Note: the PDK is modified. The flow below ran on IHP SG13G2 with a modified .lib file, in which the cells' delays, pin capacitances and power were randomly rescaled. The results are therefore not those of the original IHP SG13G2. The other PDK files (.lef, .gds, wire RC) are unchanged.

===== src/rtl/mem_data_ctrl_if.sv =====
// Bundle of the pipeline-side memory request signals and the SRAM port
// driven by mem_data_ctrl.
interface mem_data_ctrl_if;
  logic [1:0]  MEM_in;
  logic [12:0] Address_in;
  logic [1:0]  Size_in;
  logic        Unsigned_in;
  logic [31:0] Write_data_in;
  logic [31:0] Read_data_out;
  logic        stall;
  logic        misalign;
  logic        sram_cs;
  logic [3:0]  sram_we;
  logic [10:0] sram_addr;
  logic [31:0] sram_din;
  logic [31:0] sram_dout;

  modport master (
    output MEM_in, Address_in, Size_in, Unsigned_in, Write_data_in, sram_dout,
    input  Read_data_out, stall, misalign, sram_cs, sram_we, sram_addr, sram_din
  );

  modport slave (
    input  MEM_in, Address_in, Size_in, Unsigned_in, Write_data_in, sram_dout,
    output Read_data_out, stall, misalign, sram_cs, sram_we, sram_addr, sram_din
  );
endinterface


===== src/rtl/mem_data_ctrl.sv =====
// MEM-stage data memory controller: turns one load/store request into a single
// SRAM access with a fixed number of wait states, stalling the pipeline meanwhile.
module mem_data_ctrl #(
  parameter int WAIT_CYCLES = 1
) (
  input  logic            clk,
  input  logic            rst,
  mem_data_ctrl_if.slave  bus
);

  localparam int DATA_W = 32;

  localparam logic [1:0] IDLE   = 2'd0;
  localparam logic [1:0] ACCESS = 2'd1;
  localparam logic [1:0] WAIT   = 2'd2;
  localparam logic [1:0] DONE   = 2'd3;

  localparam logic [2:0] WAIT_LAST = 3'(WAIT_CYCLES);

  logic [1:0]        state;
  logic [2:0]        wait_cnt;

  logic              req_load;
  logic [1:0]        req_lane;
  logic [1:0]        req_size;
  logic              req_uns;

  logic              sram_cs_q;
  logic [3:0]        sram_we_q;
  logic [10:0]       sram_addr_q;
  logic [DATA_W-1:0] sram_din_q;
  logic [DATA_W-1:0] rd_data_q;

  logic              req_any;
  logic              req_is_load;
  logic              req_misal;
  logic              start;

  function automatic logic [3:0] store_lanes(input logic [1:0] size,
                                             input logic [1:0] lane);
    logic [3:0] we;
    case (size)
      2'b00:   we = 4'b0001 << lane;
      2'b01:   we = 4'b0011 << lane;
      default: we = 4'b1111;
    endcase
    return we;
  endfunction

  function automatic logic [DATA_W-1:0] store_data(input logic [1:0]        size,
                                                   input logic [DATA_W-1:0] wd);
    logic [DATA_W-1:0] d;
    case (size)
      2'b00:   d = {4{wd[7:0]}};
      2'b01:   d = {2{wd[15:0]}};
      default: d = wd;
    endcase
    return d;
  endfunction

  // Pick the addressed lane and sign/zero-extend it to the full word.
  function automatic logic [DATA_W-1:0] load_extend(input logic [DATA_W-1:0] word,
                                                    input logic [1:0]        lane,
                                                    input logic [1:0]        size,
                                                    input logic              uns);
    logic signed [7:0]  b;
    logic signed [15:0] h;
    logic [DATA_W-1:0]  r;
    b = word[{lane, 3'b000} +: 8];
    h = lane[1] ? word[31:16] : word[15:0];
    case (size)
      2'b00:   r = {{24{~uns & b[7]}}, b};
      2'b01:   r = {{16{~uns & h[15]}}, h};
      default: r = word;
    endcase
    return r;
  endfunction

  // IDLE-stage request decode: read wins when both strobes are high
  always_comb begin
    req_any     = |bus.MEM_in;
    req_is_load = bus.MEM_in[1];
    req_misal   = 1'b0;
    case (bus.Size_in)
      2'b00:   req_misal = 1'b0;
      2'b01:   req_misal = bus.Address_in[0];
      default: req_misal = |bus.Address_in[1:0];
    endcase
    start = !rst && (state == IDLE) && req_any && !req_misal;
  end

  assign bus.stall         = !rst && (start || state == ACCESS || state == WAIT);
  assign bus.misalign      = !rst && (state == IDLE) && req_any && req_misal;
  assign bus.sram_cs       = sram_cs_q;
  assign bus.sram_we       = sram_we_q;
  assign bus.sram_addr     = sram_addr_q;
  assign bus.sram_din      = sram_din_q;
  assign bus.Read_data_out = rd_data_q;

  // Request latch: fields are only sampled on the IDLE->ACCESS edge
  always_ff @(posedge clk) begin
    if (start) begin
      req_load <= req_is_load;
      req_lane <= bus.Address_in[1:0];
      req_size <= bus.Size_in;
      req_uns  <= bus.Unsigned_in;
    end
  end

  // Access sequencing and SRAM port registers
  always_ff @(posedge clk) begin
    if (rst) begin
      state       <= IDLE;
      wait_cnt    <= 3'd0;
      sram_cs_q   <= 1'b0;
      sram_we_q   <= 4'b0000;
      sram_addr_q <= 11'd0;
      sram_din_q  <= '0;
      rd_data_q   <= '0;
    end else begin
      sram_cs_q <= 1'b0;
      sram_we_q <= 4'b0000;
      case (state)
        IDLE: begin
          if (start) begin
            state       <= ACCESS;
            sram_cs_q   <= 1'b1;
            sram_addr_q <= bus.Address_in[12:2];
            sram_we_q   <= req_is_load ? 4'b0000
                                       : store_lanes(bus.Size_in, bus.Address_in[1:0]);
            sram_din_q  <= store_data(bus.Size_in, bus.Write_data_in);
          end
        end
        ACCESS: begin
          if (WAIT_CYCLES > 0) begin
            state    <= WAIT;
            wait_cnt <= 3'd1;
          end else begin
            state <= DONE;
            if (req_load)
              rd_data_q <= load_extend(bus.sram_dout, req_lane, req_size, req_uns);
          end
        end
        WAIT: begin
          if (wait_cnt == WAIT_LAST) begin
            state    <= DONE;
            wait_cnt <= 3'd0;
            if (req_load)
              rd_data_q <= load_extend(bus.sram_dout, req_lane, req_size, req_uns);
          end else begin
            wait_cnt <= wait_cnt + 3'd1;
          end
        end
        default: begin
          // DONE ignores any pending request; it is re-sampled in IDLE
          state <= IDLE;
        end
      endcase
    end
  end

endmodule


===== src/flat_wrapper.sv =====
// flat-port wrapper written by rule: the top's interface ports become plain ports
module mem_data_ctrl_flat 
#(
  parameter int WAIT_CYCLES = 1
)
  (clk, rst, bus_MEM_in, bus_Address_in, bus_Size_in, bus_Unsigned_in, bus_Write_data_in, bus_sram_dout, bus_Read_data_out, bus_stall, bus_misalign, bus_sram_cs, bus_sram_we, bus_sram_addr, bus_sram_din);
  mem_data_ctrl_if bus_i ();
  input  logic clk;
  input  logic rst;
  input wire logic [$bits(bus_i.MEM_in)-1:0] bus_MEM_in;
  input wire logic [$bits(bus_i.Address_in)-1:0] bus_Address_in;
  input wire logic [$bits(bus_i.Size_in)-1:0] bus_Size_in;
  input wire logic [$bits(bus_i.Unsigned_in)-1:0] bus_Unsigned_in;
  input wire logic [$bits(bus_i.Write_data_in)-1:0] bus_Write_data_in;
  input wire logic [$bits(bus_i.sram_dout)-1:0] bus_sram_dout;
  output wire logic [$bits(bus_i.Read_data_out)-1:0] bus_Read_data_out;
  output wire logic [$bits(bus_i.stall)-1:0] bus_stall;
  output wire logic [$bits(bus_i.misalign)-1:0] bus_misalign;
  output wire logic [$bits(bus_i.sram_cs)-1:0] bus_sram_cs;
  output wire logic [$bits(bus_i.sram_we)-1:0] bus_sram_we;
  output wire logic [$bits(bus_i.sram_addr)-1:0] bus_sram_addr;
  output wire logic [$bits(bus_i.sram_din)-1:0] bus_sram_din;
  assign bus_i.MEM_in = bus_MEM_in;
  assign bus_i.Address_in = bus_Address_in;
  assign bus_i.Size_in = bus_Size_in;
  assign bus_i.Unsigned_in = bus_Unsigned_in;
  assign bus_i.Write_data_in = bus_Write_data_in;
  assign bus_i.sram_dout = bus_sram_dout;
  assign bus_Read_data_out = bus_i.Read_data_out;
  assign bus_stall = bus_i.stall;
  assign bus_misalign = bus_i.misalign;
  assign bus_sram_cs = bus_i.sram_cs;
  assign bus_sram_we = bus_i.sram_we;
  assign bus_sram_addr = bus_i.sram_addr;
  assign bus_sram_din = bus_i.sram_din;
  mem_data_ctrl #(.WAIT_CYCLES(WAIT_CYCLES)) u_core (.clk(clk), .rst(rst), .bus(bus_i));
endmodule

===== config.mk =====
export PLATFORM = ihp-sg13g2
export DESIGN_NAME = mem_data_ctrl_flat
export DESIGN_NICKNAME = d
export VERILOG_FILES = /design/src/rtl/mem_data_ctrl_if.sv /design/src/rtl/mem_data_ctrl.sv /design/src/flat_wrapper.sv
export SDC_FILE = /design/constraint.sdc
export NUM_CORES = 1
export LEC_CHECK = 0
export BUFFER_PORTS_ARGS = -buffer_cell sg13g2_buf_2
export CORE_UTILIZATION = 58
export DETAILED_ROUTE_END_ITERATION = 8
export LIB_FILES = /design/modified/sg13g2_stdcell_typ_1p20V_25C.lib
export PLACE_DENSITY = 0.84
export SYNTH_ARGS = -nofsm -noshare
export SYNTH_HDL_FRONTEND = slang
export SYNTH_SLANG_ARGS = --single-unit

===== constraint.sdc =====
create_clock -name clk -period 1.9 [get_ports clk]
set_clock_uncertainty 0.2 [all_clocks]
set_input_delay 0.38 -clock clk [delete_from_list [all_inputs] [get_ports clk]]
set_output_delay 0.38 -clock clk [all_outputs]
set_load 0.1 [all_outputs]

===== ihp-sg13g2_excerpts/config.mk =====
# Some lines of ihp-sg13g2/config.mk
# The design's config.mk overrides what is set with ?=.
export DONT_USE_CELLS += \
sg13g2_lgcp_1 \
sg13g2_sighold \
sg13g2_slgcp_1 \
sg13g2_dfrbp_2
export IO_PLACER_V ?= Metal2
export IO_PLACER_H ?= Metal3
export MIN_ROUTING_LAYER    ?= Metal2
export MAX_ROUTING_LAYER    ?= Metal5

===== ihp-sg13g2_excerpts/tech.lef =====
# Some lines of ihp-sg13g2/lef/sg13g2_tech.lef
LAYER Metal1
  TYPE ROUTING ;
  DIRECTION HORIZONTAL ;
  PITCH 0.42 ;
  WIDTH 0.16 ;
END Metal1
LAYER Metal2
  TYPE ROUTING ;
  DIRECTION VERTICAL ;
  PITCH 0.48 ;
  WIDTH 0.20 ;
END Metal2
LAYER Metal3
  TYPE ROUTING ;
  DIRECTION HORIZONTAL ;
  PITCH 0.42 ;
  WIDTH 0.20 ;
END Metal3
LAYER Metal4
  TYPE ROUTING ;
  DIRECTION VERTICAL ;
  PITCH 0.48 ;
  WIDTH 0.20 ;
END Metal4
LAYER Metal5
  TYPE ROUTING ;
  DIRECTION HORIZONTAL ;
  PITCH 0.42 ;
  WIDTH 0.20 ;
END Metal5
# Some lines of ihp-sg13g2/lef/sg13g2_stdcell.lef
SITE CoreSite
  CLASS CORE ;
  SIZE 0.48 BY 3.78 ;
END CoreSite

===== ihp-sg13g2_excerpts/setRC.tcl =====
# Some lines of ihp-sg13g2/setRC.tcl
# Resistance in kohm and capacitance in pF, per um of wire. Final timing uses extracted values instead.
set_layer_rc -layer Metal2 -resistance 2.53519E-03 -capacitance 1.69121E-04
set_layer_rc -layer Metal3 -resistance 1.54329E-03 -capacitance 1.82832E-04
set_layer_rc -layer Metal4 -resistance 6.31424E-04 -capacitance 1.66454E-04
set_layer_rc -layer Metal5 -resistance 6.84051E-04 -capacitance 8.57431E-05
set_wire_rc -signal -resistance 2.07259E-03 -capacitance 1.73072E-04
set_wire_rc -clock -resistance 2.48603E-03 -capacitance 1.44812E-04

===== ihp-sg13g2_excerpts/modified/cells.lib =====
/* Modified .lib (not the original IHP SG13G2 values) */
/* An excerpt, not the whole library; the values are the modified ones that the flow read. Cells:
   for some kinds of gate, the type with the most instances after synthesis of the first run. It
   also covers part of the worst setup path after synthesis of the first run. Some of that path's
   arcs have their delay table, with only the index points near the path's slews and loads. Further
   tables are examples, with their first few index points only. Everything else is left out. */
/* /design/modified/sg13g2_stdcell_typ_1p20V_25C.lib (modified) */
library (sg13g2_stdcell_typ_1p20V_25C) {
  delay_model : table_lookup;
  capacitive_load_unit (1,pf);
  leakage_power_unit : "1pW";
  time_unit : "1ns";
  voltage_unit : "1V";
  nom_voltage : 1.2;
  power_lut_template (POWER_7x7ds1) {
    variable_1 : input_transition_time;
    variable_2 : total_output_net_capacitance;
  }
  lu_table_template (TIMING_DELAY_7x7ds1) {
    variable_1 : input_net_transition;
    variable_2 : total_output_net_capacitance;
  }
  power_lut_template (passive_POWER_7x1ds1) {
    variable_1 : input_transition_time;
  }
  cell (sg13g2_a221oi_1) {
    area : 14.5152;
    cell_leakage_power : 217.841;
    pin (Y) {
      direction : "output";
      function : "!((A1*A2)+(B1*B2)+C1)";
      timing () {
        related_pin : "A1";
        timing_sense : negative_unate;
        timing_type : combinational;
        cell_rise (TIMING_DELAY_7x7ds1) {
          index_1 ("0.0186, 0.0966, 0.174");
          index_2 ("0.001, 0.0234, 0.039");
          values ( \
            "0.0576666, 0.165969, 0.240257", \
            "0.072974, 0.182412, 0.256885", \
            "0.0835979, 0.194807, 0.269438" \
          );
        }
      }
    }
    pin (A1) {
      direction : "input";
      capacitance : 0.00317421;
    }
    pin (A2) {
      direction : "input";
      capacitance : 0.00321264;
    }
    pin (B1) {
      direction : "input";
      capacitance : 0.00312925;
    }
    pin (B2) {
      direction : "input";
      capacitance : 0.00323203;
    }
    pin (C1) {
      direction : "input";
      capacitance : 0.00305581;
    }
  }
  cell (sg13g2_and2_1) {
    area : 9.072;
    cell_leakage_power : 155.499;
    pin (X) {
      direction : "output";
      function : "(A*B)";
      timing () {
        related_pin : "A";
        timing_sense : positive_unate;
        timing_type : combinational;
        cell_rise (TIMING_DELAY_7x7ds1) {
          index_1 ("0.0186, 0.0966, 0.174");
          index_2 ("0.001, 0.0234, 0.039");
          values ( \
            "0.0430934, 0.0878033, 0.11621", \
            "0.0640167, 0.109359, 0.137717", \
            "0.0777472, 0.123627, 0.152131" \
          );
        }
      }
    }
    pin (A) {
      direction : "input";
      capacitance : 0.00236458;
    }
    pin (B) {
      direction : "input";
      capacitance : 0.00235859;
    }
  }
  cell (sg13g2_buf_1) {
    area : 7.2576;
    cell_leakage_power : 174.301;
    pin (X) {
      direction : "output";
      function : "A";
    }
    pin (A) {
      direction : "input";
      capacitance : 0.00239919;
    }
  }
  cell (sg13g2_buf_4) {
    area : 14.5152;
    pin (X) {
      direction : "output";
      function : "A";
      timing () {
        related_pin : "A";
        timing_sense : positive_unate;
        timing_type : combinational;
        cell_fall (TIMING_DELAY_7x7ds1) {
          index_1 ("0.0186, 0.0966");
          index_2 ("0.001, 0.0936");
          values ( \
            "0.0487068, 0.0987839", \
            "0.0778792, 0.128743" \
          );
        }
      }
    }
    pin (A) {
      direction : "input";
      capacitance : 0.00392428;
    }
  }
  cell (sg13g2_dfrbpq_1) {
    area : 48.9888;
    cell_leakage_power : 770.879;
    pin (Q) {
      direction : "output";
      function : "IQ";
      timing () {
        related_pin : "CLK";
        timing_sense : non_unate;
        timing_type : rising_edge;
        cell_rise (TIMING_DELAY_7x7ds1) {
          index_1 ("0.0186, 0.0966, 0.174");
          index_2 ("0.001, 0.0234, 0.039");
          values ( \
            "0.126613, 0.17946, 0.214546", \
            "0.157045, 0.210359, 0.245539", \
            "0.177837, 0.231053, 0.266224" \
          );
        }
      }
    }
    pin (CLK) {
      direction : "input";
      capacitance : 0.00293586;
      internal_power () {
        rise_power (passive_POWER_7x1ds1) {
          index_1 ("0.0186, 0.0966, 0.174");
          values ( \
            "0.0128143, 0.0123662, 0.0123968" \
          );
        }
      }
    }
    pin (D) {
      direction : "input";
      capacitance : 0.0015048;
    }
    pin (RESET_B) {
      direction : "input";
      capacitance : 0.00539186;
    }
    ff (IQ,IQN) {
      clear : "RESET_B'";
      clocked_on : "CLK";
      next_state : "D";
    }
  }
  cell (sg13g2_inv_1) {
    area : 5.4432;
    cell_leakage_power : 100.805;
    pin (Y) {
      direction : "output";
      function : "!(A)";
    }
    pin (A) {
      direction : "input";
      capacitance : 0.0028101;
    }
  }
  cell (sg13g2_inv_16) {
    area : 34.4736;
    pin (Y) {
      direction : "output";
      function : "!(A)";
      timing () {
        related_pin : "A";
        timing_sense : negative_unate;
        timing_type : combinational;
        cell_rise (TIMING_DELAY_7x7ds1) {
          index_1 ("0.0186, 0.0966");
          index_2 ("0.001, 0.3744");
          values ( \
            "0.0163508, 0.0760226", \
            "0.0287083, 0.112282" \
          );
        }
      }
    }
    pin (A) {
      direction : "input";
      capacitance : 0.0426698;
    }
  }
  cell (sg13g2_mux2_1) {
    area : 18.144;
    cell_leakage_power : 421.24;
    pin (X) {
      direction : "output";
      function : "(!S*A0)+(S*A1)";
      timing () {
        related_pin : "A0";
        timing_sense : positive_unate;
        timing_type : combinational;
        cell_rise (TIMING_DELAY_7x7ds1) {
          index_1 ("0.0186, 0.0966, 0.174");
          index_2 ("0.001, 0.0234");
          values ( \
            "0.0419918, 0.0795274", \
            "0.0608677, 0.0985802", \
            "0.0737127, 0.1119" \
          );
        }
      }
      internal_power () {
        related_pin : "S";
        rise_power (POWER_7x7ds1) {
          index_1 ("0.0186, 0.0966, 0.174");
          index_2 ("0.001, 0.0234");
          values ( \
            "0.00789679, 0.00822791", \
            "0.00781732, 0.00813166", \
            "0.00779018, 0.00804292" \
          );
        }
      }
    }
    pin (A0) {
      direction : "input";
      capacitance : 0.00278055;
    }
    pin (A1) {
      direction : "input";
      capacitance : 0.00288461;
    }
    pin (S) {
      direction : "input";
      capacitance : 0.00505031;
    }
  }
  cell (sg13g2_nand2_1) {
    area : 7.2576;
    cell_leakage_power : 134.868;
    pin (Y) {
      direction : "output";
      function : "!(A*B)";
    }
    pin (A) {
      direction : "input";
      capacitance : 0.00279935;
    }
    pin (B) {
      direction : "input";
      capacitance : 0.00288878;
    }
  }
  cell (sg13g2_nand4_1) {
    area : 10.8864;
    pin (Y) {
      direction : "output";
      function : "!(A*B*C*D)";
      timing () {
        related_pin : "D";
        timing_sense : negative_unate;
        timing_type : combinational;
        cell_fall (TIMING_DELAY_7x7ds1) {
          index_1 ("0.0186, 0.0966, 0.174");
          index_2 ("0.001, 0.0234");
          values ( \
            "0.0489442, 0.153925", \
            "0.0641885, 0.171091", \
            "0.074635, 0.184927" \
          );
        }
      }
    }
    pin (A) {
      direction : "input";
      capacitance : 0.0027849;
    }
    pin (B) {
      direction : "input";
      capacitance : 0.00292003;
    }
    pin (C) {
      direction : "input";
      capacitance : 0.0029382;
    }
    pin (D) {
      direction : "input";
      capacitance : 0.00290936;
    }
  }
  cell (sg13g2_nor2_1) {
    area : 7.2576;
    cell_leakage_power : 179.944;
    pin (Y) {
      direction : "output";
      function : "!(A+B)";
      timing () {
        related_pin : "A";
        timing_sense : negative_unate;
        timing_type : combinational;
        cell_rise (TIMING_DELAY_7x7ds1) {
          index_1 ("0.0186, 0.0966");
          index_2 ("0.001, 0.0234, 0.039");
          values ( \
            "0.0432063, 0.178105, 0.270577", \
            "0.0675789, 0.210161, 0.302945" \
          );
        }
      }
    }
    pin (A) {
      direction : "input";
      capacitance : 0.00276702;
    }
    pin (B) {
      direction : "input";
      capacitance : 0.00265634;
    }
  }
  cell (sg13g2_o21ai_1) {
    area : 9.072;
    cell_leakage_power : 126.64;
    pin (Y) {
      direction : "output";
      function : "!((A1+A2)*B1)";
      timing () {
        related_pin : "A1";
        timing_sense : negative_unate;
        timing_type : combinational;
        cell_rise (TIMING_DELAY_7x7ds1) {
          index_1 ("0.0186, 0.0966");
          index_2 ("0.001, 0.0234");
          values ( \
            "0.0494627, 0.165484", \
            "0.0705577, 0.189464" \
          );
        }
      }
      internal_power () {
        related_pin : "B1";
        rise_power (POWER_7x7ds1) {
          index_1 ("0.0186, 0.0966, 0.174");
          index_2 ("0.001, 0.0234, 0.039");
          values ( \
            "0.00113925, 0.00148473, 0.0014796", \
            "0.00103608, 0.00132595, 0.00135217", \
            "0.00113583, 0.00122864, 0.00132037" \
          );
        }
      }
    }
    pin (A1) {
      direction : "input";
      capacitance : 0.00313554;
    }
    pin (A2) {
      direction : "input";
      capacitance : 0.00310676;
    }
    pin (B1) {
      direction : "input";
      capacitance : 0.00298496;
    }
  }
  cell (sg13g2_or2_1) {
    area : 9.072;
    cell_leakage_power : 183.832;
    pin (X) {
      direction : "output";
      function : "(A+B)";
      timing () {
        related_pin : "A";
        timing_sense : positive_unate;
        timing_type : combinational;
        cell_rise (TIMING_DELAY_7x7ds1) {
          index_1 ("0.0186, 0.0966");
          index_2 ("0.0648, 0.108, 0.18");
          values ( \
            "0.242212, 0.364148, 0.567099", \
            "0.280641, 0.402633, 0.606562" \
          );
        }
      }
    }
    pin (A) {
      direction : "input";
      capacitance : 0.00303656;
    }
    pin (B) {
      direction : "input";
      capacitance : 0.00282546;
    }
  }
  cell (sg13g2_tiehi) {
    area : 7.2576;
    cell_leakage_power : 96.3897;
    pin (L_HI) {
      direction : "output";
      function : "1";
    }
  }
  cell (sg13g2_xor2_1) {
    area : 14.5152;
    cell_leakage_power : 371.482;
    pin (X) {
      direction : "output";
      function : "(A^B)";
      timing () {
        related_pin : "A";
        timing_sense : non_unate;
        timing_type : combinational;
        cell_rise (TIMING_DELAY_7x7ds1) {
          index_1 ("0.0186, 0.0966, 0.174");
          index_2 ("0.001, 0.0234");
          values ( \
            "0.0510918, 0.16588", \
            "0.0759855, 0.194677", \
            "0.0912195, 0.218918" \
          );
        }
      }
    }
    pin (A) {
      direction : "input";
      capacitance : 0.00563036;
    }
    pin (B) {
      direction : "input";
      capacitance : 0.0050329;
    }
  }
}

(results with the modified .lib)
* Yosys cells after proc, flatten, opt, wreduce, memory -nomap -nowiden
Index checks and enable logic that the tools add are counted.
** Operators by class
- Bitwise gates (word level) :: 5
- Reductions and logical operators :: 20
- Equal/unequal tests :: 7
- $add $sub $neg :: 1
- Shifts and indexed selects :: 3
- Muxes and demuxes :: 11
** Operators with widths (count)
- 32-bit one-hot mux with 2 select lines :: 2
- 32-bit by 6-bit indexed part select with 8-bit output :: 1
- 16-bit 2-to-1 mux :: 1
- 4-bit one-hot mux with 2 select lines :: 1
- 2-bit by 1-bit equality test with 1-bit output (second input constant) :: 3
- 2-bit zero test :: 3
- 2-bit one-hot mux with 3 select lines :: 1
- 3-bit one-hot mux with 2 select lines :: 1
- 2-bit OR reduction :: 3
- 1-bit logical AND :: 5
- 2-bit 2-to-1 mux :: 2
- 2-bit AND reduction :: 2
- 4-bit OR reduction :: 1
- 1-bit by 2-bit << shifter with 4-bit output (first input constant) :: 1
- 2-bit by 2-bit << shifter with 4-bit output (first input constant) :: 1
- 3-bit by 1-bit adder with 3-bit output (second input constant) :: 1
- 3-bit by 1-bit equality test with 1-bit output (second input constant) :: 1
- 3-bit 2-to-1 mux :: 1
- 1-bit inverter :: 3
- 3-bit AND reduction :: 1
- 1-bit AND :: 2
- 2-bit equality test (second input constant) :: 1
- 1-bit zero test :: 2
- 1-bit logical OR :: 2
- 5 further kinds :: 5
** Word-level totals
- Flip-flop bits (word level) :: 91
- Input bits :: 84
- Word-level logic and storage cells :: 58
- Output and inout bits :: 82

* Logic depth before layout (Yosys ltp)
Gate-level depths: netlist of the first run.
- Depth after elaboration :: 7
- Depth in mapped cells :: 8
- Gate-level depth less buffers :: 5

* Worst setup path after synthesis of the first run
Ideal clock, no wire load.
- Kind :: in2out
- From :: input bus_Address_in[0]
- To :: output bus_stall
- Setup slack :: 0.200 ns
- Path buffers :: 3
- Stages :: 7
- Required time :: 1.320 ns
- Data arrival time :: 1.120 ns
- Cells stage by stage :: buf_4 -> o21ai_1 -> nand4_1 -> buf_4 -> inv_16 -> buf_16 -> or2_1
** Between the ends
- Word-level cells in the longest chain between the ends :: 7
** RTL lines
- start, declared :: RTL line flat_wrapper.sv:11 : input wire logic [$bits(bus_i.Address_in)-1:0] bus_Address_in;
- 2-bit OR reduction :: RTL line mem_data_ctrl.sv:87 : default: req_misal = |bus.Address_in[1:0];
- 1-bit one-hot mux with 2 select lines (*) :: RTL line mem_data_ctrl.sv:84 : case (bus.Size_in)
- 1-bit zero test (*) :: RTL line mem_data_ctrl.sv:89 : start = !rst && (state == IDLE) && req_any && !req_misal;
- 1-bit logical AND (*) :: RTL line mem_data_ctrl.sv:89
- 1-bit logical OR (*) (2 in series) :: RTL line mem_data_ctrl.sv:92 : assign bus.stall = !rst && (start || state == ACCESS || state == WAIT);
- 1-bit logical AND (*) :: RTL line mem_data_ctrl.sv:92
- end, declared :: RTL line flat_wrapper.sv:17 : output wire logic [$bits(bus_i.stall)-1:0] bus_stall;
Mark *: on every way between the ends. The rest lies on a longest branch, timed or not.

* Worst setup path in the final report of the first run
- From :: register u_core.state[0]
- To :: output bus_stall
** Between the ends
- Word-level cells in the longest chain between the ends :: 7
- Elaborated cells on any way between the ends :: 9
- Classes of those cells :: eq/ne (2); reduce/logical (7)
** RTL lines
- start, declared :: RTL line mem_data_ctrl.sv:20 : logic [1:0] state;
- start signal, assigned :: RTL line mem_data_ctrl.sv:113 : state <= IDLE;
- start signal, assigned :: RTL line mem_data_ctrl.sv:126 : state <= ACCESS;
- start signal, assigned :: RTL line mem_data_ctrl.sv:136 : state <= WAIT;
- 2-bit zero test :: RTL line mem_data_ctrl.sv:89
- 1-bit logical AND (3 in series) :: RTL line mem_data_ctrl.sv:89
- 1-bit logical OR :: RTL line mem_data_ctrl.sv:92
- 1-bit logical OR (*) :: RTL line mem_data_ctrl.sv:92
- 1-bit logical AND (*) :: RTL line mem_data_ctrl.sv:92
Marks and branches as above.

* The excerpt's cells in the synthesized netlist of the first run
** Cells by type
- dfrbpq_1 :: count 91, total area 4458.0 sq um
- nand2_1 :: count 61, total area 442.7 sq um
- o21ai_1 :: count 54, total area 489.9 sq um
- mux2_1 :: count 48, total area 870.9 sq um
- nor2_1 :: count 41, total area 297.6 sq um
- a221oi_1 :: count 31, total area 450.0 sq um
- and2_1 :: count 19, total area 172.4 sq um
- buf_1 :: count 18, total area 130.6 sq um
- buf_4 :: count 5, total area 72.6 sq um
- or2_1 :: count 4, total area 36.3 sq um
- xor2_1 :: count 3, total area 43.5 sq um
- nand4_1 :: count 2, total area 21.8 sq um
- inv_1 :: count 2, total area 10.9 sq um
- inv_16 :: count 1, total area 34.5 sq um
- tiehi :: count 1, total area 7.3 sq um
- other types (17) :: count 151, total area 2003.1 sq um
- total :: count 532, total area 9541.9 sq um

* Cell delays on the worst setup path before layout of the first run
Ideal clock, no wire load.
** Launch
- Kind :: in2out
- Arrival at the input port :: 0.3800 ns
** Arcs
- buf_4 :: arc A->X, edge in and out fall->fall, input slew 0.0000 ns, load capacitance 0.0275 pF, cell delay 0.0560 ns
- o21ai_1 :: arc A1->Y, edge in and out fall->rise, input slew 0.0274 ns, load capacitance 0.0063 pF, cell delay 0.0796 ns
- nand4_1 :: arc D->Y, edge in and out rise->fall, input slew 0.0733 ns, load capacitance 0.0038 pF, cell delay 0.0727 ns
- buf_4 :: arc A->X, edge in and out fall->fall, input slew 0.0502 ns, load capacitance 0.0737 pF, cell delay 0.1001 ns
- inv_16 :: arc A->Y, edge in and out fall->rise, input slew 0.0544 ns, load capacitance 0.0675 pF, cell delay 0.0346 ns
- buf_16 :: arc A->X, edge in and out rise->rise, input slew 0.0277 ns, load capacitance 0.0494 pF, cell delay 0.0546 ns
- or2_1 :: arc A->X, edge in and out rise->rise, input slew 0.0207 ns, load capacitance 0.1000 pF, cell delay 0.3426 ns
** End of the path
- Data arrival time :: 1.1202 ns
- Required time :: 1.3200 ns
- Setup slack :: 0.1998 ns

(results with the modified .lib)
==> results of run 1 <==
worst reg2reg max path, stage delays in order, from the launching register on:
cell	delay (ns)
dfrbpq_1	0.19
nor3_2	0.14
nand4_1	0.09
buf_2	0.13
inv_16	0.03
buf_1	0.12
buf_1	0.11
buf_1	0.13
buf_1	0.14
nand2_1	0.05
o21ai_1	0.03
flip-flops by register name, indices dropped and copies added (netlist names):
| name | cells |
|---|---|
| u_core.wait_cnt | 3 |
| u_core.bus.sram_we | 4 |
| u_core.req_lane | 2 |
| u_core.state | 2 |
| u_core.bus.sram_addr | 11 |
| u_core.req_load | 1 |
| u_core.req_uns | 1 |
| u_core.bus.sram_cs | 1 |
| u_core.req_size | 2 |
| u_core.bus.sram_din | 32 |
| u_core.bus.Read_data_out | 32 |
area by class of cell:
type,count,area share
clock buffers,17,0.03333
inverters,4,0.004475
repair buffers,224,0.1651
flip-flops and latches,91,0.3791
multi-input cells,386,0.3595
clock inverters,5,0.002314
tie cells,91,0.05616
cell families (layout without fill, tap and decap cells):
| kind of cell | count (synthesis) | count (layout) |
|---|---|---|
| muxes | 48 | 48 |
| and+or+nand+nor | 209 | 209 |
| xor gates and xnor gates | 5 | 5 |
| AOI/OAI and AO/OA | 124 | 124 |
| buffers and inverters | 54 | 250 |
| DFF | 91 | 91 |
| other | 1 | 91 |
metal layers:
layer,up-vias,wire length (microns)
Metal4,0,1056
Metal1,2418,-
Metal5,-,0
Metal3,164,9303
Metal2,2173,11060
stage by stage:
| step | hold WS [ns] | worst slack (ns) | total power, uW | utilization |
|---|---|---|---|---|
| after floorplan | 0.01643 | 0.1998 | 4032 | - |
| after global placement | 0.01026 | 0.2861 | 4201 | 0.7120 |
| after detailed placement | 0.008155 | 0.2324 | 4228 | 0.7120 |
| after CTS | 0.01490 | 0.2563 | 5256 | 0.7383 |
| after global routing | 0.01556 | 0.1878 | 5418 | 0.7383 |
| final | 0.01378 | 0.2791 | 5239 | 0.7383 |
final timing paths:
kind | startpoint | endpoint | slack [ns] | depth (start not counted)
max | u_core.state[0] | bus_stall | 0.28 | 6
min | u_core.bus.sram_din[27] | u_core.bus.sram_din[27] | 0.01 | 2
max reg2reg | u_core.state[0] | u_core.bus.sram_addr[9] | 0.44 | 10
min reg2reg | u_core.bus.sram_din[27] | u_core.bus.sram_din[27] | 0.01 | 2
cell usage in the layout (no fill, tap or decap):
cell	instances
xor2_1	3
nand3_1	4
nand4_1	2
a21oi_1	30
mux2_1	48
nor2_2	14
buf_1	58
and2_1	19
inv_2	1
a21o_1	8
a22oi_1	1
tiehi	91
xnor2_1	2
buf_2	165
o21ai_1	54
nor2_1	41
and4_1	1
and3_1	9
nor2b_2	2
or2_1	4
nor2b_1	12
buf_8	17
nand2_1	61
a221oi_1	31
nand2b_1	2
buf_4	1
dfrbpq_1	91
inv_1	7
inv_16	1
nor3_1	14
nor3_2	24
report_power, final:
part / total, uW / internal [uW] / switching [uW]
Combinational: 981 / 300 / 681
Sequential: 3240 / 3180 / 55.6
Clock: 1020 / 512 / 510
Total: 5240 / 3990 / 1250
==> metrics, run 1 <==
status=complete, but fails checks; failing checks=fanout limit; DRC=0; layer with the highest usage=Metal2; Syn Area/Cell=17.94 sq um; buffers and inverters on the worst path=3; Die Area=26660 sq um; Clk Tree Root Cell=buf_4; Critical Path End Type=output pin; Post-CTS Resized=0; routing usage on Metal4=0.003102; Worst EP required=1.32 ns; Synth area leader=dfrbpq_1; Core Region=15930 sq um; delay-heaviest family, CP=simple AND/OR/NAND/NOR gates; XOR/XNOR share of the synthesized area=0.007606; Fin. Hold Viols=0; clock period minus worst slack=1.621 ns; Tcrit/Tclk final=0.8531; number of global-route vias before repair=4918; Slew @ Worst Pin=0.1954 ns; Synth Flop Type=dfrbpq_1; Final Setup Violations=0; TritonCTS buffer count=17; Sequential Area=4458 sq um; DR iter-0 viols=220; clock latency at the later pin of the worst-skew pair=0.26 ns; largest net degree at the start of global routing=17; total power per unit cell area=445.5 nW/um^2; CTS tree=done; H-tree depth=4; post-CTS setup repair buffer count=0; clock slew at reported path FFs=0.03 ns; register area share after synthesis=0.4672; Die X=163.3 microns; Finished Layout Cells=818; critical path cell sequence=nor3_2 -> nand4_1 -> buf_2 -> inv_16 -> or2_1 -> buf_8; peak supply drop=7514 uV; Synth top area share=0.4672; Bufs on Longest Clock Path=2; Layout fillers=738; worst relative slew slack=0.9221; Metal3 Use GR=0.1686; crit path max-delay cell type=dfrbpq_1; initial antenna violation count=0; # port buffers=165; Tot GR Track Use=0.1105; compound-cell area share of the yosys netlist=0.1388; top cells by area, synth=dfrbpq_1, mux2_1, o21ai_1; synth unique cells=32; post-DP HPWL=17.73 mm; DRT antenna net count=0; grt Metal2 use=0.2835; Via density=5.813; FF+latch count, synth=91; max incr delay on CP=0.19 ns; largest family of logic cells by synthesized area=simple AND/OR/NAND/NOR gates; # rows=33; Worst EP arrival=1.04 ns; WL per Instance=26.19 microns; I/O pin count=166; global route overflow=0; Crit Path Class=register to output pin; # Max-Cap Violations=0; first-pass GRT wire length=33.15 mm; routed via count=4755; total negative setup slack=0 ns; fraction of the mapped netlist area in simple logic gates=0.2054; crit path launch type=register; Hold Crit Class=register to register; Max Fclk=0.6169 GHz; n_diodes=0; Area Growth Syn to Fin=23.24%; max-fanout violation count=1; initial core utilization=0.5991; share of layout cells above drive strength 1=0.2751; Final Max Slew Viols=0; drt pass-1 iters=5; most frequent cell after synthesis=dfrbpq_1; Cell Area, Synth=9542 sq um; CTS Hold Bufs=0; most instantiated cells after synthesis=dfrbpq_1, nand2_1, o21ai_1, mux2_1, nor2_1; Clock Sinks=91; WL final=21.42 mm; worst-path fanout max=7; post-place instance area=11340 sq um; RePlAce Congestion=0.5655; Synth Warn #=1; Inst Count DP=796; RSZ-0062 raised after global routing=false; post-route cell area=11760 sq um; multi-input logic area=4228 sq um; die height=163.3 microns; well tap count=0; Pleak=0.5349 uW; post-layout net count=899; Gate Count Post-Synth=532; mux contribution to synthesized area=0.09127
Power figures use the tool's default switching activity.
==> run 2: changes to the inputs <==
Settings changed: CORE_UTILIZATION 58 to 48, PLACE_DENSITY 0.84 to 0.74.
Clock period 1.9 ns to 1.39 ns, I/O delays scaled along.
(results with the modified .lib)
==> metrics, run 2 (same netlist as run 1, synthesis figures left out) <==
Crit Path Class=register to output pin (unchanged); DR iter-0 viols=243 (was 220); R2R depth=10 (unchanged); Worst EP arrival=0.87 ns (was 1.04 ns); DRC=0 (unchanged); reg2reg end=u_core.bus.sram_addr[0] (was u_core.bus.sram_addr[9]); clock slew at reported path FFs=0.02 ns (was 0.03 ns); WL final=22.18 mm (was 21.42 mm); number of global-route vias before repair=5027 (was 4918); initial antenna violation count=0 (unchanged); max-fanout violation count=1 (unchanged); # Max-Cap Violations=0 (unchanged); RePlAce Congestion=0.5691 (was 0.5655); share of layout cells above drive strength 1=0.2711 (was 0.2751); # rows=36 (was 33); global route overflow=0 (unchanged); setup ws final=0.04347 ns (was 0.2791 ns); total power per unit cell area=631.2 nW/um^2 (was 445.5 nW/um^2); Reg2Reg Setup Slack=0.11 ns (was 0.44 ns); TritonCTS buffer count=17 (unchanged); Clk Tree Root Cell=buf_8 (was buf_4); clock period minus worst slack=1.347 ns; first-pass GRT wire length=33.85 mm (was 33.15 mm); Die Area=30970 sq um (was 26660 sq um); failing checks=fanout limit (unchanged); Worst EP required=0.91 ns (was 1.32 ns); well tap count=0 (unchanged); Worst Hold End=u_core.bus.Read_data_out[0] (was u_core.bus.sram_din[27]); post-layout net count=944 (was 899); Final Max Slew Viols=0 (unchanged); status=complete, but fails checks (unchanged); Bufs on Longest Clock Path=2 (unchanged); worst relative slew slack=0.9023 (was 0.9221); H-tree depth=4 (unchanged); largest net degree at the start of global routing=17 (unchanged); Die X=176.0 microns (was 163.3 microns); Hold Crit Class=input port to register (was register to register); RSZ-0062 raised after global routing=true (was false); Tcrit/Tclk final=0.9687; Crit path top cell by count=buf_8; drt pass-1 iters=4 (was 5); Tot GR Track Use=0.09576 (was 0.1105); Pleak=0.8024 uW (was 0.5349 uW); Final Setup Violations=0 (unchanged); worst reg2reg startpoint=u_core.state[0] (unchanged); Layout fillers=929 (was 738); critical path cell sequence=nor3_2 -> nand4_1 -> buf_8 -> inv_16 -> or2_2 -> buf_8 (was nor3_2 -> nand4_1 -> buf_2 -> inv_16 -> or2_1 -> buf_8); # port buffers=165 (unchanged); post-DP HPWL=17.91 mm (was 17.73 mm); max incr delay on CP=0.16 ns (was 0.19 ns); Via density=5.542 (was 5.813); DRT antenna net count=0 (unchanged); Slew @ Worst Pin=0.2449 ns (was 0.1954 ns); WL per Instance=25.70 microns (was 26.19 microns); CTS tree=done (unchanged); n_diodes=0 (unchanged); Critical Path End Type=output pin (unchanged); crit path launch type=register (unchanged); I/O pin count=166 (unchanged); die height=176.0 microns (was 163.3 microns); crit path max-delay cell type=dfrbpq_2 (was dfrbpq_1); fin util=0.6652 (was 0.7383); dpl ws=0.04415 ns (was 0.2324 ns); Max Fclk=0.7426 GHz; WHS=0.01448 ns (was 0.01378 ns); worst-path fanout max=5 (was 7); peak supply drop=13990 uV (was 7514 uV); routed via count=4783 (was 4755); Hold Crit Depth=3 (was 2); Fin. Hold Viols=0 (unchanged); commonest non-fill, non-tap cell in the layout=buf_2 (unchanged); Core Region=19140 sq um (was 15930 sq um); clock latency at the later pin of the worst-skew pair=0.23 ns (was 0.26 ns); most frequent cells in the layout=buf_2, tiehi, dfrbpq_1, buf_1, nand2_1 (was buf_2, dfrbpq_1, tiehi, nand2_1, buf_1); initial core utilization=0.4986 (was 0.5991); Hold Path Origin=bus_sram_dout[0] (was u_core.bus.sram_din[27]); Clock Sinks=91 (unchanged); Area Growth Syn to Fin=33.43% (was 23.24%)
==> run 2: worst max path at each step <==
stage	from	endpoint	slack, ns	cells after the start
5_1_grt	u_core.state[1]	bus_stall	-0.06	6
6_report	u_core.state[0]	bus_stall	0.04	6
3_3_place_gp	bus_MEM_in[1]	bus_stall	0.1	7
2_1_floorplan	bus_Address_in[0]	bus_stall	0.02	7
3_5_place_dp	rst	u_core.bus.sram_addr[3]	0.04	10
4_1_cts	u_core.state[0]	bus_stall	0.0005	6
==> run 2: layout make-up <==
| cell class | instances | area, sq um | share of cell area |
|---|---|---|---|
| Sequential cell | 91 | 4462 | 0.3504 |
| Multi-Input combinational cell | 386 | 4238 | 0.3329 |
| Timing Repair Buffer | 269 | 2542 | 0.1997 |
| Clock buffer | 17 | 749.3 | 0.05886 |
| Tie cell | 91 | 660.4 | 0.05187 |
| Inverter | 4 | 52.62 | 0.004133 |
| Clock inverter | 5 | 27.22 | 0.002138 |
==> run 2: what timing repair did <==
item,in CTS,in global routing
hold endpoints to repair,22,1
pin swaps,2,3
hold buffers,22,1
setup buffers,4,8
setup endpoints to repair,1,2
gates resized for setup,2,3
==> run 2: worst max-delay path: cells and delay by family, from the launching register on <==
family | cells | cell delay (ns)
simple gates | 3 | 0.29
buf+inv | 3 | 0.19
flops | 1 | 0.16
==> run 2: power by group <==
| part | switching (uW) | internal [uW] | total, uW |
|---|---|---|---|
| clock | 818 | 1380 | 2200 |
| sequential | 81.8 | 4360 | 4440 |
| combinational | 947 | 456 | 1400 |
==> run 2: per-layer routing <==
layer / wire length [microns] / global-route usage / up-vias
Metal4: 563 / 0 / 2
Metal1: - / - / 2511
Metal5: 1 / 0 / -
Metal3: 9591 / 0.1501 / 102
Metal2: 12030 / 0.2429 / 2168
==> run 2: stage by stage <==
| step | power, uW | cell area [sq um] | setup TNS [ns] | cells |
|---|---|---|---|---|
| 6_report | 8037 | 12730 | 0 | 863 |
| 5_1_grt | 8287 | 12730 | -0.08933 | 863 |
| 4_1_cts | 8055 | 12650 | 0 | 854 |
| 3_5_place_dp | 5800 | 11480 | 0 | 806 |
| 3_3_place_gp | 5769 | 11480 | 0 | 806 |
| 2_1_floorplan | 5512 | 10200 | 0 | 622 |
==> run 3: changes to the inputs <==
Settings changed: HOLD_SLACK_MARGIN from default to 0.1, SETUP_SLACK_MARGIN from default to 0.15.
(results with the modified .lib)
==> metrics, run 3 (same netlist as run 1, synthesis figures left out) <==
status=complete, but fails checks (unchanged); failing checks=fanout limit (unchanged); highest routed layer=Metal5 (unchanged); Core Region=19140 sq um (unchanged); die height=176.0 microns (unchanged); worst relative slew slack=0.9237 (was 0.9023); global route overflow=0 (unchanged); number of global-route vias before repair=5558 (was 5027); crit path max-delay cell type=dfrbpq_2 (unchanged); peak supply drop=6164 uV (was 13990 uV); Crit path top cell by count=buf_8 (unchanged); RePlAce Congestion=0.5531 (was 0.5691); clock period minus worst slack=1.338 ns (was 1.347 ns); largest net degree at the start of global routing=17 (unchanged); Via density=5.596 (was 5.542); Tot GR Track Use=0.1166 (was 0.09576); Crit Path Class=register to output pin (unchanged); Final Max Slew Viols=0 (unchanged); # Max-Cap Violations=0 (unchanged); Die X=176.0 microns (unchanged); initial antenna violation count=0 (unchanged); max-fanout violation count=1 (unchanged); I/O pin count=166 (unchanged); share of layout cells above drive strength 1=0.2597 (was 0.2711); post-DP HPWL=18.12 mm (was 17.91 mm); WHS=0.09631 ns (was 0.01448 ns); Area Growth Syn to Fin=59.10% (was 33.43%); Critical Path End Type=output pin (unchanged); Worst EP required=0.91 ns (about the same); total negative setup slack=0 ns (unchanged); Pleak=0.6512 uW (was 0.8024 uW); Clk Tree Root Cell=buf_8 (unchanged); clock slew at reported path FFs=0.02 ns (about the same); first-pass GRT wire length=40.70 mm (was 33.85 mm); Fin. Hold Viols=0 (unchanged); Max Fclk=0.7476 GHz (was 0.7426 GHz); clock latency at the later pin of the worst-skew pair=0.23 ns (about the same); post-place instance area=11530 sq um (was 11480 sq um); H-tree depth=4 (unchanged); max incr delay on CP=0.17 ns (was 0.16 ns); WL Metal3=10.26 mm (was 9.591 mm); Hold Crit Class=register to register (was input port to register); worst-path fanout max=6 (was 5); buffers and inverters on the worst path=2 (was 3); Clock Sinks=91 (unchanged); wire length on Metal4=1.255 mm (was 563 microns); crit path launch type=register (unchanged); most frequent cells in the layout=buf_2, dlygate4sd3_1, tiehi, dfrbpq_1, nand2_1 (was buf_2, tiehi, dfrbpq_1, buf_1, nand2_1); DRC=0 (unchanged); post-layout net count=1086 (was 944); well tap count=0 (unchanged); n_diodes=0 (unchanged); routed via count=5624 (was 4783); WL Metal2=15.39 mm (was 12.03 mm); DRT antenna net count=0 (unchanged); Worst EP arrival=0.86 ns (was 0.87 ns); CTS tree=done (unchanged); WL per Instance=26.82 microns (was 25.70 microns); commonest non-fill, non-tap cell in the layout=buf_2 (unchanged); Slew @ Worst Pin=0.1914 ns (was 0.2449 ns); # port buffers=165 (unchanged); post-route cell area=15180 sq um (was 12730 sq um); drt pass-1 iters=5 (was 4); RSZ-0062 raised after global routing=true (unchanged); initial core utilization=0.4986 (unchanged); total power per unit cell area=549.2 nW/um^2 (was 631.2 nW/um^2); Die Area=30970 sq um (unchanged); Final Setup Violations=0 (unchanged); # rows=36 (unchanged); critical path cell sequence=buf_8 -> xnor2_1 -> nor2_2 -> or2_2 -> buf_8 (was nor3_2 -> nand4_1 -> buf_8 -> inv_16 -> or2_2 -> buf_8); delay-heaviest family, CP=simple AND/OR/NAND/NOR gates (unchanged); WL final=26.96 mm (was 22.18 mm); TritonCTS buffer count=17 (unchanged); DR iter-0 viols=495 (was 243); Bufs on Longest Clock Path=2 (unchanged); Tcrit/Tclk final=0.9623 (was 0.9687)
==> run 3: cell count changes in the layout (fill, tap and decap cells not counted), moves of 4 or more <==
cell           before  now
dlygate4sd3_1      23  167
buf_1              76   51
buf_2             165  182
buf_4               0    4
==> run 3: area by class of cell <==
cell class	instances	area [sq um]
clock buffer	17	749.3
clock inverter	5	27.22
fill	715	3957
inverter	4	52.62
multi-input combinational	386	4258
sequential	91	4462
tie	91	660.4
timing repair buffer	411	4971
==> run 3: final timing paths <==
kind	start	end	slack, ns	cells after the start
hold / removal	u_core.bus.sram_din[12]	u_core.bus.sram_din[12]	0.1	2
setup reg to reg	u_core.state[1]	u_core.req_load	0.21	6
setup / recovery	u_core.state[1]	bus_stall	0.05	5
hold reg to reg	u_core.bus.sram_din[12]	u_core.bus.sram_din[12]	0.1	2
==> run 3: routing by layer <==
layer | vias to the layer above | global-route usage
Metal1 | 2791 | -
Metal5 | - | 0
Metal2 | 2611 | 0.3298
Metal4 | 5 | 0.002769
Metal3 | 217 | 0.1545
==> run 3: worst min-delay path, stage by stage (launching register included) <==
cell	delay (ns)
dfrbpq_1	0.16
nor2_2	0.07
nor3_2	0.04
==> run 3: timing repair <==
item | CTS | global route
pin swaps | 3 | 6
setup buffers | 1 | 6
endpoints found under the hold margin | 87 | 1
hold buffers | 166 | 1
endpoints found under the setup margin | 26 | 35
gates resized for setup | 7 | 15
==> run 3: per-stage QoR <==
| stage | util | setup WS [ns] | instances | total power [uW] |
|---|---|---|---|---|
| after floorplan | - | 0.04142 | 622 | 5518 |
| final | 0.7932 | 0.05240 | 1005 | 8337 |
| after global placement | 0.6025 | -0.04762 | 809 | 5766 |
| after detailed placement | 0.6025 | -0.08983 | 809 | 5804 |
| after global routing | 0.7932 | -0.008300 | 1005 | 8605 |
| after CTS | 0.7873 | 0.03406 | 998 | 8308 |
==> run 3: power breakdown <==
part	internal [uW]	switching (uW)
Combinational	657	1020
Clock	1380	855
Sequential	4350	75.1
Total	6390	1950
